$ cat src/rtl/call_latch.sv
// Elevator hall/car call latch: synchronizes, debounces and latches
// pushbutton calls until the controller services them.
module call_latch #(
    parameter int CLK_PER_SAMPLE = 1000000,
    parameter int SAMPLES        = 3
) (
    input  logic        clk,
    input  logic        reset,
    input  logic [13:0] rawFloorButton,
    input  logic [9:1]  rawInternalButton,
    input  logic [13:0] clearFloorButton,
    input  logic [7:1]  clearInternalButton,
    output logic [13:0] floorButton,
    output logic [9:1]  internalButton,
    output logic        anyCall
);

    localparam int N  = 23;
    localparam int CW = (CLK_PER_SAMPLE > 2) ? $clog2(CLK_PER_SAMPLE) : 1;
    // Floor 1 has no DOWN call and floor 7 has no UP call.
    localparam logic [13:0] HALL_MASK = 14'h1FFE;

    logic [N-1:0]       raw;
    logic [N-1:0]       meta_q;
    logic [N-1:0]       sync_q;
    logic [CW-1:0]      cnt_q;
    logic [CW-1:0]      cnt_d;
    logic               tick;
    logic [SAMPLES-1:0] hist_q [N];
    logic [SAMPLES-1:0] hist_d [N];
    logic [N-1:0]       deb_q;
    logic [N-1:0]       deb_d;
    logic [N-1:0]       deb_prev_q;
    logic [N-1:0]       rise;
    logic [13:0]        hall_q;
    logic [13:0]        hall_d;
    logic [7:1]         car_q;
    logic [7:1]         car_d;

    assign raw  = {rawInternalButton, rawFloorButton};
    assign tick = (cnt_q == CW'(CLK_PER_SAMPLE - 1));

    always_comb begin
        cnt_d = tick ? '0 : cnt_q + CW'(1);
    end

    always_comb begin
        for (int i = 0; i < N; i++) begin
            hist_d[i] = hist_q[i];
            deb_d[i]  = deb_q[i];
            if (tick) begin
                hist_d[i] = {hist_q[i][SAMPLES-2:0], sync_q[i]};
                if (&hist_d[i]) begin
                    deb_d[i] = 1'b1;
                end else if (~|hist_d[i]) begin
                    deb_d[i] = 1'b0;
                end
            end
        end
    end

    // Set wins over a coincident clear.
    assign rise = deb_q & ~deb_prev_q;

    always_comb begin
        hall_d = ((hall_q & ~clearFloorButton) | rise[13:0]) & HALL_MASK;
        car_d  = (car_q & ~clearInternalButton) | rise[20:14];
    end

    always_ff @(posedge clk or negedge reset) begin
        if (!reset) begin
            meta_q     <= '0;
            sync_q     <= '0;
            cnt_q      <= '0;
            deb_q      <= '0;
            deb_prev_q <= '0;
            hall_q     <= '0;
            car_q      <= '0;
            for (int i = 0; i < N; i++) begin
                hist_q[i] <= '0;
            end
        end else begin
            meta_q     <= raw;
            sync_q     <= meta_q;
            cnt_q      <= cnt_d;
            deb_q      <= deb_d;
            deb_prev_q <= deb_q;
            hall_q     <= hall_d;
            car_q      <= car_d;
            for (int i = 0; i < N; i++) begin
                hist_q[i] <= hist_d[i];
            end
        end
    end

    assign floorButton       = hall_q;
    assign internalButton[7:1] = car_q;
    assign internalButton[8] = deb_q[21];
    assign internalButton[9] = deb_q[22] & ~deb_q[21];
    assign anyCall           = (|hall_q) | (|car_q);

endmodule

$ cat config.mk
export PLATFORM = ihp-sg13g2
export DESIGN_NAME = call_latch
export DESIGN_NICKNAME = d
export VERILOG_FILES = /design/src/rtl/call_latch.sv
export SDC_FILE = /design/constraint.sdc
export NUM_CORES = 1
export LEC_CHECK = 0
export BUFFER_PORTS_ARGS = -buffer_cell sg13g2_buf_2
export CAP_MARGIN = 20
export CORE_MARGIN = 20
export CORE_UTILIZATION = 40
export CTS_CLUSTER_DIAMETER = 60
export DETAILED_ROUTE_END_ITERATION = 7
export GPL_TIMING_DRIVEN = 0
export PLACE_DENSITY = 0.67
export SETUP_SLACK_MARGIN = 0.1
export SYNTH_ARGS = -nofsm -noshare
export SYNTH_HDL_FRONTEND = slang
export SYNTH_SLANG_ARGS = --single-unit
$ cat constraint.sdc
create_clock -name clk -period 2.7 [get_ports clk]
set_input_delay 0 -clock clk [delete_from_list [all_inputs] [get_ports clk]]
set_output_delay 0 -clock clk [all_outputs]
set_load 0.02 [all_outputs]
$ cat ihp-sg13g2_excerpts/config.mk
# From ihp-sg13g2/config.mk (excerpt)
# A value set with ?= is a default, which the design's own settings replace.
export DONT_USE_CELLS += \
sg13g2_lgcp_1 \
sg13g2_sighold \
sg13g2_slgcp_1 \
sg13g2_dfrbp_2
export IO_PLACER_V ?= Metal2
export IO_PLACER_H ?= Metal3
export MIN_ROUTING_LAYER    ?= Metal2
export MAX_ROUTING_LAYER    ?= Metal5
$ cat ihp-sg13g2_excerpts/tech.lef
# From ihp-sg13g2/lef/sg13g2_tech.lef (excerpt)
LAYER Metal2
  TYPE ROUTING ;
  DIRECTION VERTICAL ;
  PITCH 0.48 ;
  WIDTH 0.20 ;
END Metal2
LAYER Metal3
  TYPE ROUTING ;
  DIRECTION HORIZONTAL ;
  PITCH 0.42 ;
  WIDTH 0.20 ;
END Metal3
LAYER Metal4
  TYPE ROUTING ;
  DIRECTION VERTICAL ;
  PITCH 0.48 ;
  WIDTH 0.20 ;
END Metal4
LAYER Metal5
  TYPE ROUTING ;
  DIRECTION HORIZONTAL ;
  PITCH 0.42 ;
  WIDTH 0.20 ;
END Metal5
# From ihp-sg13g2/lef/sg13g2_stdcell.lef (excerpt)
SITE CoreSite
  CLASS CORE ;
  SIZE 0.48 BY 3.78 ;
END CoreSite
$ cat ihp-sg13g2_excerpts/setRC.tcl
# From ihp-sg13g2/setRC.tcl (excerpt)
# kohm/um and pF/um, for estimates until the routed wires are extracted.
set_layer_rc -layer Metal2 -resistance 2.53519E-03 -capacitance 1.69121E-04
set_layer_rc -layer Metal3 -resistance 1.54329E-03 -capacitance 1.82832E-04
set_layer_rc -layer Metal4 -resistance 6.31424E-04 -capacitance 1.66454E-04
set_layer_rc -layer Metal5 -resistance 6.84051E-04 -capacitance 8.57431E-05
set_wire_rc -signal -resistance 2.07259E-03 -capacitance 1.73072E-04
set_wire_rc -clock -resistance 2.48603E-03 -capacitance 1.44812E-04
$ cat ihp-sg13g2_excerpts/cells.lib
/* Excerpt of the cell library that the flow read, with its values unchanged. Cells: for some kinds
   of gate, the type with the most total area after synthesis (run 1). Some cells of the worst setup
   path after synthesis (run 1) are included. Delay tables are given for some arcs of that path, cut
   to the rows and columns near its slews and loads. Where several tables fit an arc's edges, the
   slowest sets its delay; tables that set no delay on this path are left out. The other tables are
   samples, cut to their first index points. Everything else is left out. */
/* ihp-sg13g2/lib/sg13g2_stdcell_typ_1p20V_25C.lib */
library (sg13g2_stdcell_typ_1p20V_25C) {
  delay_model : table_lookup;
  capacitive_load_unit (1,pf);
  leakage_power_unit : "1pW";
  time_unit : "1ns";
  voltage_unit : "1V";
  nom_temperature : 25;
  nom_voltage : 1.2;
  operating_conditions (sg13g2_stdcell_typ_1p20V_25C) {
    process : 1;
    temperature : 25;
    voltage : 1.2;
  }
  power_lut_template (POWER_7x7ds1) {
    variable_1 : input_transition_time;
    variable_2 : total_output_net_capacitance;
  }
  lu_table_template (TIMING_DELAY_7x7ds1) {
    variable_1 : input_net_transition;
    variable_2 : total_output_net_capacitance;
  }
  power_lut_template (passive_POWER_7x1ds1) {
    variable_1 : input_transition_time;
  }
  cell (sg13g2_and4_1) {
    area : 14.5152;
    pin (X) {
      direction : "output";
      function : "(A*B*C*D)";
      max_capacitance : 0.3;
      timing () {
        related_pin : "B";
        timing_sense : positive_unate;
        timing_type : combinational;
        cell_rise (TIMING_DELAY_7x7ds1) {
          index_1 ("0.0186, 0.0966, 0.174");
          index_2 ("0.001, 0.0234");
          values ( \
            "0.127583, 0.210797", \
            "0.157046, 0.240545", \
            "0.18056, 0.26552" \
          );
        }
      }
    }
    pin (A) {
      direction : "input";
      capacitance : 0.00236977;
    }
    pin (B) {
      direction : "input";
      capacitance : 0.00249579;
    }
    pin (C) {
      direction : "input";
      capacitance : 0.00249119;
    }
    pin (D) {
      direction : "input";
      capacitance : 0.00249915;
    }
  }
  cell (sg13g2_buf_2) {
    area : 9.072;
    pin (X) {
      direction : "output";
      function : "A";
      max_capacitance : 0.6;
      timing () {
        related_pin : "A";
        timing_sense : positive_unate;
        timing_type : combinational;
        cell_rise (TIMING_DELAY_7x7ds1) {
          index_1 ("0.0186, 0.0966");
          index_2 ("0.001, 0.0468");
          values ( \
            "0.0560683, 0.126202", \
            "0.0935084, 0.164723" \
          );
        }
      }
    }
    pin (A) {
      direction : "input";
      capacitance : 0.00261926;
    }
  }
  cell (sg13g2_dfrbpq_1) {
    area : 48.9888;
    cell_leakage_power : 510.516;
    pin (Q) {
      direction : "output";
      function : "IQ";
      max_capacitance : 0.3;
    }
    pin (CLK) {
      direction : "input";
      capacitance : 0.00276968;
      internal_power () {
        rise_power (passive_POWER_7x1ds1) {
          index_1 ("0.0186, 0.0966, 0.174");
          values ( \
            "0.0110468, 0.0106605, 0.0106869" \
          );
        }
      }
    }
    pin (D) {
      direction : "input";
      capacitance : 0.00141962;
    }
    pin (RESET_B) {
      direction : "input";
      capacitance : 0.00508666;
    }
    ff (IQ,IQN) {
      clear : "RESET_B'";
      clocked_on : "CLK";
      next_state : "D";
    }
  }
  cell (sg13g2_mux2_1) {
    area : 18.144;
    cell_leakage_power : 246.339;
    pin (X) {
      direction : "output";
      function : "(!S*A0)+(S*A1)";
      max_capacitance : 0.3;
      timing () {
        related_pin : "S";
        timing_sense : negative_unate;
        timing_type : combinational;
        when : "(A0 * !A1)";
        cell_fall (TIMING_DELAY_7x7ds1) {
          index_1 ("0.0186, 0.0966, 0.174");
          index_2 ("0.001, 0.0234");
          values ( \
            "0.138607, 0.204684", \
            "0.171992, 0.237997", \
            "0.193266, 0.259153" \
          );
        }
      }
      internal_power () {
        related_pin : "S";
        rise_power (POWER_7x7ds1) {
          index_1 ("0.0186, 0.0966");
          index_2 ("0.001, 0.0234, 0.039");
          values ( \
            "0.00907677, 0.00945737, 0.00948487", \
            "0.00898543, 0.00934673, 0.00940513" \
          );
        }
      }
    }
    pin (A0) {
      direction : "input";
      capacitance : 0.00278055;
    }
    pin (A1) {
      direction : "input";
      capacitance : 0.00288461;
    }
    pin (S) {
      direction : "input";
      capacitance : 0.00505031;
    }
  }
  cell (sg13g2_nand2_2) {
    area : 10.8864;
    pin (Y) {
      direction : "output";
      function : "!(A*B)";
      max_capacitance : 0.6;
      timing () {
        related_pin : "A";
        timing_sense : negative_unate;
        timing_type : combinational;
        cell_fall (TIMING_DELAY_7x7ds1) {
          index_1 ("0.0186, 0.0966");
          index_2 ("0.001, 0.0468");
          values ( \
            "0.027759, 0.128487", \
            "0.0486642, 0.169885" \
          );
        }
      }
    }
    pin (A) {
      direction : "input";
      capacitance : 0.00559162;
    }
    pin (B) {
      direction : "input";
      capacitance : 0.00571313;
    }
  }
  cell (sg13g2_nand4_1) {
    area : 10.8864;
    cell_leakage_power : 91.5718;
    pin (Y) {
      direction : "output";
      function : "!(A*B*C*D)";
      max_capacitance : 0.3;
    }
    pin (A) {
      direction : "input";
      capacitance : 0.00287103;
    }
    pin (B) {
      direction : "input";
      capacitance : 0.00301034;
    }
    pin (C) {
      direction : "input";
      capacitance : 0.00302907;
    }
    pin (D) {
      direction : "input";
      capacitance : 0.00299934;
    }
  }
  cell (sg13g2_nor4_2) {
    area : 21.7728;
    pin (Y) {
      direction : "output";
      function : "!(A+B+C+D)";
      max_capacitance : 0.6;
      timing () {
        related_pin : "B";
        timing_sense : negative_unate;
        timing_type : combinational;
        cell_rise (TIMING_DELAY_7x7ds1) {
          index_1 ("0.0186, 0.0966");
          index_2 ("0.001, 0.0468");
          values ( \
            "0.106402, 0.381209", \
            "0.131772, 0.407908" \
          );
        }
      }
    }
    pin (A) {
      direction : "input";
      capacitance : 0.00575888;
    }
    pin (B) {
      direction : "input";
      capacitance : 0.00571716;
    }
    pin (C) {
      direction : "input";
      capacitance : 0.00567206;
    }
    pin (D) {
      direction : "input";
      capacitance : 0.00553397;
    }
  }
  cell (sg13g2_o21ai_1) {
    area : 9.072;
    cell_leakage_power : 126.64;
    pin (Y) {
      direction : "output";
      function : "!((A1+A2)*B1)";
      max_capacitance : 0.3;
    }
    pin (A1) {
      direction : "input";
      capacitance : 0.00337155;
    }
    pin (A2) {
      direction : "input";
      capacitance : 0.0033406;
    }
    pin (B1) {
      direction : "input";
      capacitance : 0.00320963;
    }
  }
}
The excerpt's cells in the synthesized netlist (run 1) --
Instances and area:
- dfrbpq_1 | number 163, area of all instances 7985.2 µm²
- mux2_1 | number 43, area of all instances 780.2 µm²
- o21ai_1 | number 65, area of all instances 589.7 µm²
- nand4_1 | number 27, area of all instances 293.9 µm²
- buf_2 | number 9, area of all instances 81.6 µm²
- nor4_2 | number 2, area of all instances 43.5 µm²
- and4_1 | number 2, area of all instances 29.0 µm²
- nand2_2 | number 1, area of all instances 10.9 µm²
- other types (21) | number 188, area of all instances 1799.9 µm²
- all cells | number 500, area of all instances 11614.0 µm²

Worst setup path after synthesis (run 1), arc by arc --
Ideal clock, no wire load.
Start of the path: path kind flip-flop to flip-flop, clock arrival at the launching flip-flop 0.0000 ns
Arc by arc:
- dfrbpq_1 | pins CLK to Q, transitions rise to rise, input slew 0.0000 ns, output load 0.0087 pF, cell delay 0.1698 ns, arrival at the output 0.1698 ns
- buf_8 | pins A to X, transitions rise to rise, input slew 0.0467 ns, output load 0.0200 pF, cell delay 0.0770 ns, arrival at the output 0.2467 ns
- and4_1 | pins B to X, transitions rise to rise, input slew 0.0248 ns, output load 0.0027 pF, cell delay 0.1361 ns, arrival at the output 0.3828 ns
- buf_2 | pins A to X, transitions rise to rise, input slew 0.0381 ns, output load 0.0142 pF, cell delay 0.0858 ns, arrival at the output 0.4686 ns
- nand2_2 | pins A to Y, transitions rise to fall, input slew 0.0413 ns, output load 0.0198 pF, cell delay 0.0776 ns, arrival at the output 0.5462 ns
- nor4_2 | pins B to Y, transitions fall to rise, input slew 0.0727 ns, output load 0.0114 pF, cell delay 0.1864 ns, arrival at the output 0.7327 ns
- buf_8 | pins A to X, transitions rise to rise, input slew 0.1602 ns, output load 0.0618 pF, cell delay 0.1386 ns, arrival at the output 0.8713 ns
- buf_8 | pins A to X, transitions rise to rise, input slew 0.0492 ns, output load 0.0510 pF, cell delay 0.0904 ns, arrival at the output 0.9616 ns
- mux2_1 | pins S to X, transitions rise to fall, input slew 0.0397 ns, output load 0.0014 pF, cell delay 0.1489 ns, arrival at the output 1.1106 ns
At the end point: arrival time 1.1106 ns, data required time 2.5782 ns, path slack 1.4676 ns

==> results by group, run 1 <==
Floorplanning
  • IO Count: 70
  • Num tapcells: 0
  • Die area: 44270 sq um
  • Row count: 44
  • Initial core utilization: 41.10%
  • Die Y: 210.4 um
  • Chip width: 210.4 um
  • Area of the core: 28260 sq um

Clocking
  • Worst-path clk slew: 0.02 ns
  • Cts bufs inserted: 49
  • Clk Latency, worst-skew pair: about 0.37 ns
  • Clock Tree Root: buf_8
  • Htree depth: 5
  • Setup bufs post-CTS: 0
  • Clk buf depth: 3
  • CTS tree: built
  • Number of clock sinks: 163

Worst setup path
  • CP Buf/Inv Count: 6
  • Delay-heaviest family, CP: buffers and inverters
  • Worst-path maximum fanout: 8
  • Crit path cell chain: buf_8 > and4_1 > buf_2 > nand2_2 > nor4_2 > buf_8 > buf_1 > buf_8 > buf_1 > mux2_1
  • Crit path arrival time: about 2.3 ns
  • Setup crit start kind: register
  • WS Path Type: register to register
  • Worst EP required: approximately 3.0 ns
  • Cell mode on critical path: buf_8
  • Slowest cell delay on critical path: slightly below 0.3 ns
  • Worst setup EP type: register
  • Slowest CP cell: buf_1

Timing
  • Setup Total Neg Slack: 0 ns
  • Clk_skew: roughly 0.0049 ns
  • Final setup viols: 0
  • Final worst slack: 0.6629 ns
  • Crit path time final: 2.037 ns
  • Max frequency: 490.9 MHz
  • Final period utilization: 75.45%
  • Max-fanout violation count: 1
  • Measured slew at the worst slew-check pin: around 0.46 ns
  • Worst relative slew slack: between 80 and 90%
  • RSZ-0062 raised after global routing: no
  • Slew Limit Fails: 0
  • Fin. Hold Viols: 0

Placement
  • Port-buffer cells: 63
  • Dpl ws: roughly 0.64 ns
  • DP Wirelength: 13.82 mm
  • GP Congestion: 0.5115
  • Post-DP Area: 12500 sq um

Logic synthesis
  • Post-synth top area cell: dfrbpq_1
  • Number of synthesized register bits: 163
  • Synth Cell Area: 11610 sq um
  • Netlist cell types: 29
  • Post-synthesis sequential area ratio: 68.75%
  • Yosys warning count: 1
  • Syn avg cell area: 23.23 sq um
  • Yosys top cell area share: 68.75%
  • Synth top area cells: dfrbpq_1 (69%), mux2_1 (6.7%), o21ai_1 (5.1%)
  • Mapped Cells: 500

Route
  • Drt drc: 0
  • Metal2 wire length: ~10 mm
  • DRT iter0 DRCs: 189
  • Post-DRT Antenna Nets: 0
  • DR vias: 4368
  • First drt pass iteration count: 4
  • Routed wire length per instance: 27.98 um
  • Metal3 WL: 9.039 mm
  • DR vias/cell: 6.258
  • WL final: 19.53 mm
  • Metal4 WL post-DR: 234 um

Finish
  • ANT cells: 0
  • P&R area growth vs syn: 26.32%
  • Share of cells above drive strength 1: between 10% and 20%
  • Nets: 743
  • Post-Layout Inst Area: 14670 sq um

Global routing
  • GR Util All Layers: 6.029%
  • Largest net degree at the start of global routing: 17
  • First-pass GRT wire length: between 30 and 40 mm
  • Vias in the first global route: 4680
  • Overflow after GRT: 0
  • Antenna violations before repair: 0

Pwr
  • PD cells: 402.3 nW/um^2
  • Peak VDD IR: 0.01014 V
  • Leakage: 0.9721 uW

Outcome
  • Failing checks: fanout limit
  • Status: complete, but fails checks

Job
  • Max Cap Viol: 0

Hold path
  • Hold Crit Class: input pin to register
cell type report:
class                           instances  area, sq um
Inverter                               21        114.3
Tie cell                                2        14.52
Timing Repair Buffer                  145         1530
Multi-Input combinational cell        288         3213
Fill cell                            1480        13590
Clock inverter                          3        16.33
Buffer                                 27        293.9
Clock buffer                           49         1504
Sequential cell                       163         7985
Yosys cell counts, drive strengths merged:
master,n
a21o,1
a21oi,6
and2,25
and3,4
and4,2
buf,27
dfrbpq,163
inv,21
mux2,43
nand2,7
nand2b,22
nand3,28
nand3b,2
nand4,27
nor2,2
nor2b,1
nor3,3
nor4,10
o21ai,65
or2,21
or3,3
or4,4
tielo,1
xnor2,11
xor2,1
kinds of logic after synthesis:
kind of cell              share of synthesized area [%]
DFF                                               68.75
and+or+nand+nor                                   13.79
AOI/OAI and AO/OA                                 5.655
buffers and inverters                             3.515
muxes                                             6.718
xor gates and xnor gates                          1.500
other                                           0.06249
through the flow:
| step | utilization, % | instances | power (uW) | hold WS (ns) |
|---|---|---|---|---|
| 2_1_floorplan | - | 501 | 3308 | 0.03223 |
| 3_3_place_gp | 43.14 | 564 | 3371 | 0.09183 |
| 3_5_place_dp | 44.22 | 606 | 3370 | 0.09118 |
| 4_1_cts | 51.91 | 698 | 5932 | 0.06272 |
| 5_1_grt | 51.91 | 698 | 6045 | 0.06147 |
| 6_report | 51.91 | 698 | 5903 | 0.09150 |
path summary, 6_finish.rpt:
path | cells after the start | endpoint | slack [ns] | startpoint
max reg2reg | 10 | hist_q[43]$_DFFE_PN0P_ | 0.66 | cnt_q[0]$_DFF_PN0_
max in group asynchronous | 5 | sync_q[22]$_DFF_PN0_ | 1.97 | reset
min in group asynchronous | 3 | floorButton[11]$_DFF_PN0_ | 0.11 | reset
min reg2reg | 0 | sync_q[16]$_DFF_PN0_ | 0.19 | meta_q[16]$_DFF_PN0_
max | 10 | hist_q[43]$_DFFE_PN0P_ | 0.66 | cnt_q[0]$_DFF_PN0_
min | 2 | meta_q[14]$_DFF_PN0_ | 0.09 | rawInternalButton[1]
sequential cells by signal (all words and copies together), names as in the netlist:
name,cells
car_q,7
cnt_q,20
deb_prev_q,19
deb_q,21
floorButton,12
hist_q,42
meta_q,21
sync_q,21
layout by cell type (no fill, tap or decap), types with 25 or more instances in the layout:
master	netlist	routed
buf_2	9	72
dlygate4sd3_1	0	40
nand4_1	27	27
dfrbpq_1	163	163
buf_1	13	55
o21ai_1	65	65
buf_8	5	38
mux2_1	43	43
nand3_1	28	28
and2_1	25	25
power by group:
part | switching (uW) | internal [uW] | total [uW]
Combinational | 44.0 | 52.6 | 96.7
Sequential | 10.2 | 3270 | 3280
Clock | 764 | 1760 | 2520
timing repair:
action,4_1_cts,5_1_grt
gates resized for setup,0,0
endpoints found under the setup margin,0,0
endpoints found under the hold margin,40,0
hold buffers,40,0
per-layer routing:
layer	track usage [%]	vias up	part of all wire, %
Metal3	9.982	52	46
Metal1	-	2285	-
Metal2	14.63	2031	53
Metal4	0	0	1.2
Metal5	0	-	0
Power figures use the tool's default switching activity.
==> run 2: changes to the inputs <==
==> constraint.sdc (replaced) <==
create_clock -name clk -period 2 [get_ports clk]
set_input_delay 0 -clock clk [delete_from_list [all_inputs] [get_ports clk]]
set_output_delay 0 -clock clk [all_outputs]
set_load 0.02 [all_outputs]
==> run 2 against run 1 <==
  * The run still ends with fanout limit unresolved
  * Count of clock-buffer cells in the layout stayed put
  * First-iteration DRC count is 5.8% higher
  * Sequential cell count unchanged
  * Die area unchanged
  * Hold slack got worse by 0.0077 ns
  * Sequential power grew 35%
  * Global-route usage is essentially flat
  * Core utilization about the same
  * Clock skew up 0.010 ns
  * Sequential share of layout area about the same
  * Routed wire length about the same
  * Via count is the same
  * Critical path type unchanged
  * Largest power group unchanged
==> results by group, run 2 (synthesis results as in run 1) <==
Outcome
  • Status: complete, but fails checks
  • Failing checks: fanout limit

Route
  • Post-DRT Antenna Nets: 0 (unchanged)
  • DRT iter0 DRCs: 200 (+5.8%)
  • DR vias/cell: 6.258 (unchanged)
  • WL final: 19.53 mm (about the same)
  • First drt pass iteration count: 4 (unchanged)
  • Routed wire length per instance: 27.98 um (about the same)
  • DR vias: 4368 (unchanged)
  • Drt drc: 0 (unchanged)

Pwr
  • Gate power share: 1.6% (about the same)
  • Power Total: 7971 uW (+35%)
  • PD cells: 543.1 nW/um^2 (+35%)
  • Peak VDD IR: 0.01368 V (+35%)
  • Reg power frac: 55.6% (about the same)
  • Psw: 1107 uW (+35%)
  • Clock Power Share: 42.8% (about the same)
  • Sw Share: 13.88% (+0.028 points)
  • Leakage: 0.9720 uW (about the same)
  • P_int: 6863 uW (+35%)

Worst setup path
  • Setup crit start kind: register
  • Slowest CP cell: nor4_2
  • Slowest cell delay on critical path: 0.23 ns (-0.06 ns)
  • R2R Path Start: cnt_q[0]$_DFF_PN0_
  • Worst-path maximum fanout: 8 (unchanged)
  • Crit path cell chain: buf_8 > and4_1 > buf_2 > nand2_2 > nor4_2 > buf_8 > buf_2 > buf_8 > buf_2 > mux2_1
  • Worst EP required: 2.25 ns (-0.70 ns)
  • Crit path arrival time: 2.03 ns (-0.26 ns)
  • Worst setup EP type: register
  • Critical path startpoint: cnt_q[0]$_DFF_PN0_
  • WS Path Type: register to register

Floorplanning
  • Initial core utilization: 41.10% (unchanged)
  • Num tapcells: 0 (unchanged)
  • Row count: 44 (unchanged)
  • IO Count: 70 (unchanged)
  • Die Y: 210.4 um (unchanged)
  • Area of the core: 28260 sq um (unchanged)
  • Chip width: 210.4 um (unchanged)
  • Die area: 44270 sq um (unchanged)

Finish
  • Post-Layout Inst Area: 14680 sq um (about the same)
  • Post-route insts no fill: 698 (unchanged)
  • Commonest non-fill, non-tap cell in the layout: dfrbpq_1
  • Most frequent cells in the layout: dfrbpq_1 (163), buf_2 (75), o21ai_1 (65), buf_1 (52), mux2_1 (43)
  • Reg with most FFs: hist_q
  • Largest register FFs: 42 (unchanged)
  • ANT cells: 0 (unchanged)
  • Nets: 743 (unchanged)
  • Share of cells above drive strength 1: 18.91% (+0.43 points)
  • P&R area growth vs syn: 26.37% (about the same)

Timing
  • Clk_skew: 0.01521 ns (+0.01031 ns)
  • Final worst slack: 0.2179 ns (-0.4450 ns)
  • Worst relative slew slack: 81.56% (about the same)
  • Final period utilization: 89.10% (+14 points)
  • Setup Total Neg Slack: 0 ns (unchanged)
  • RSZ-0062 raised after global routing: no
  • Slew Limit Fails: 0 (unchanged)
  • Measured slew at the worst slew-check pin: 0.4623 ns (-0.0002761 ns)
  • Crit path time final: 1.782 ns (-0.2550 ns)
  • Max-fanout violation count: 1 (unchanged)
  • Fin. Hold Viols: 0 (unchanged)
  • Final setup viols: 0 (unchanged)
  • Max frequency: 561.1 MHz (+14%)

Hold path
  • Worst Hold Launch: rawInternalButton[1]
  • Hold Crit Class: input pin to register

Clocking
  • Number of clock sinks: 163 (unchanged)
  • Htree depth: 5 (unchanged)
  • Clk Latency, worst-skew pair: 0.38 ns (about the same)
  • Clk buf depth: 3 (unchanged)
  • Cts bufs inserted: 49 (unchanged)
  • CTS tree: built
  • Clock Tree Root: buf_8
  • Setup bufs post-CTS: 0 (unchanged)
  • Worst-path clk slew: 0.03 ns (about the same)

Placement
  • DP Wirelength: 13.82 mm (unchanged)
  • Placed Instances: 606 (unchanged)
  • GP Congestion: 0.5115 (unchanged)
  • Dpl ws: -0.05630 ns (-0.7000 ns)
  • Port-buffer cells: 63 (unchanged)
  • Post-DP Area: 12500 sq um (unchanged)

Global routing
  • GR Util All Layers: 6.038% (+0.0087 points)
  • First-pass GRT wire length: 30.88 mm (about the same)
  • Overflow after GRT: 0 (unchanged)
  • Antenna violations before repair: 0 (unchanged)
  • Vias in the first global route: 4683 (+0.064%)
  • Largest net degree at the start of global routing: 17 (unchanged)

Job
  • Max Cap Viol: 0 (unchanged)
-- run 2: final cells by class --
type	count	area, sq um
clock inverters	3	16.33
tie cells	2	14.52
fillers	1479	13580
plain buffers	27	293.9
flip-flops and latches	163	7985
repair buffers	145	1535
clock buffers	49	1504
multi-input cells	288	3213
inverters	21	114.3
-- run 2: per-stage QoR --
stage                     hold WS (ns)  utilization, %
after floorplan                0.03223               -
after detailed placement       0.09118           44.22
after CTS                      0.06272           51.93
final                          0.08381           51.93
after global placement         0.09183           43.14
after global routing           0.03412           51.93
-- run 2: repair_timing --
item                       4_1_cts  5_1_grt
hold buffers                    40        0
setup endpoints to repair       11        2
resized for setup                2        1
hold endpoints to repair        40        0
-- run 2: metal layers --
metal	share of wire (%)	wire length, um	GRT usage [%]	up-vias
Metal5	0	0	0	-
Metal4	1.2	237	0	0
Metal3	46	9006	9.943	64
Metal2	53	10280	14.72	2023
Metal1	-	-	-	2281
-- run 2: critical path: cells and delay by family, from the launching register on --
family | cells | cell delay [ns]
flops | 1 | 0.18
buf+inv | 6 | 0.78
mux | 1 | 0.20
simple gates | 3 | 0.50
-- run 2: path summary, 6_finish.rpt --
path | slack, ns | end | cells after the start
worst max-delay path | 0.22 | hist_q[43]$_DFFE_PN0P_ | 10
worst min-delay path | 0.08 | meta_q[14]$_DFF_PN0_ | 2
worst max register to register | 0.22 | hist_q[43]$_DFFE_PN0P_ | 10
worst min register to register | 0.18 | sync_q[16]$_DFF_PN0_ | 0
max in group asynchronous | 1.26 | sync_q[22]$_DFF_PN0_ | 5
min in group asynchronous | 0.10 | floorButton[11]$_DFF_PN0_ | 3
-- run 2: power groups by stage --
stage / combinational [uW] / clock, uW / sequential [uW]
2_1_floorplan: 2.59 / 0 / 4460
4_1_cts: 132 / 3440 / 4430
3_5_place_dp: 83.8 / 0 / 4470
6_report: 131 / 3410 / 4430
3_3_place_gp: 67.2 / 0 / 4480
5_1_grt: 142 / 3590 / 4430
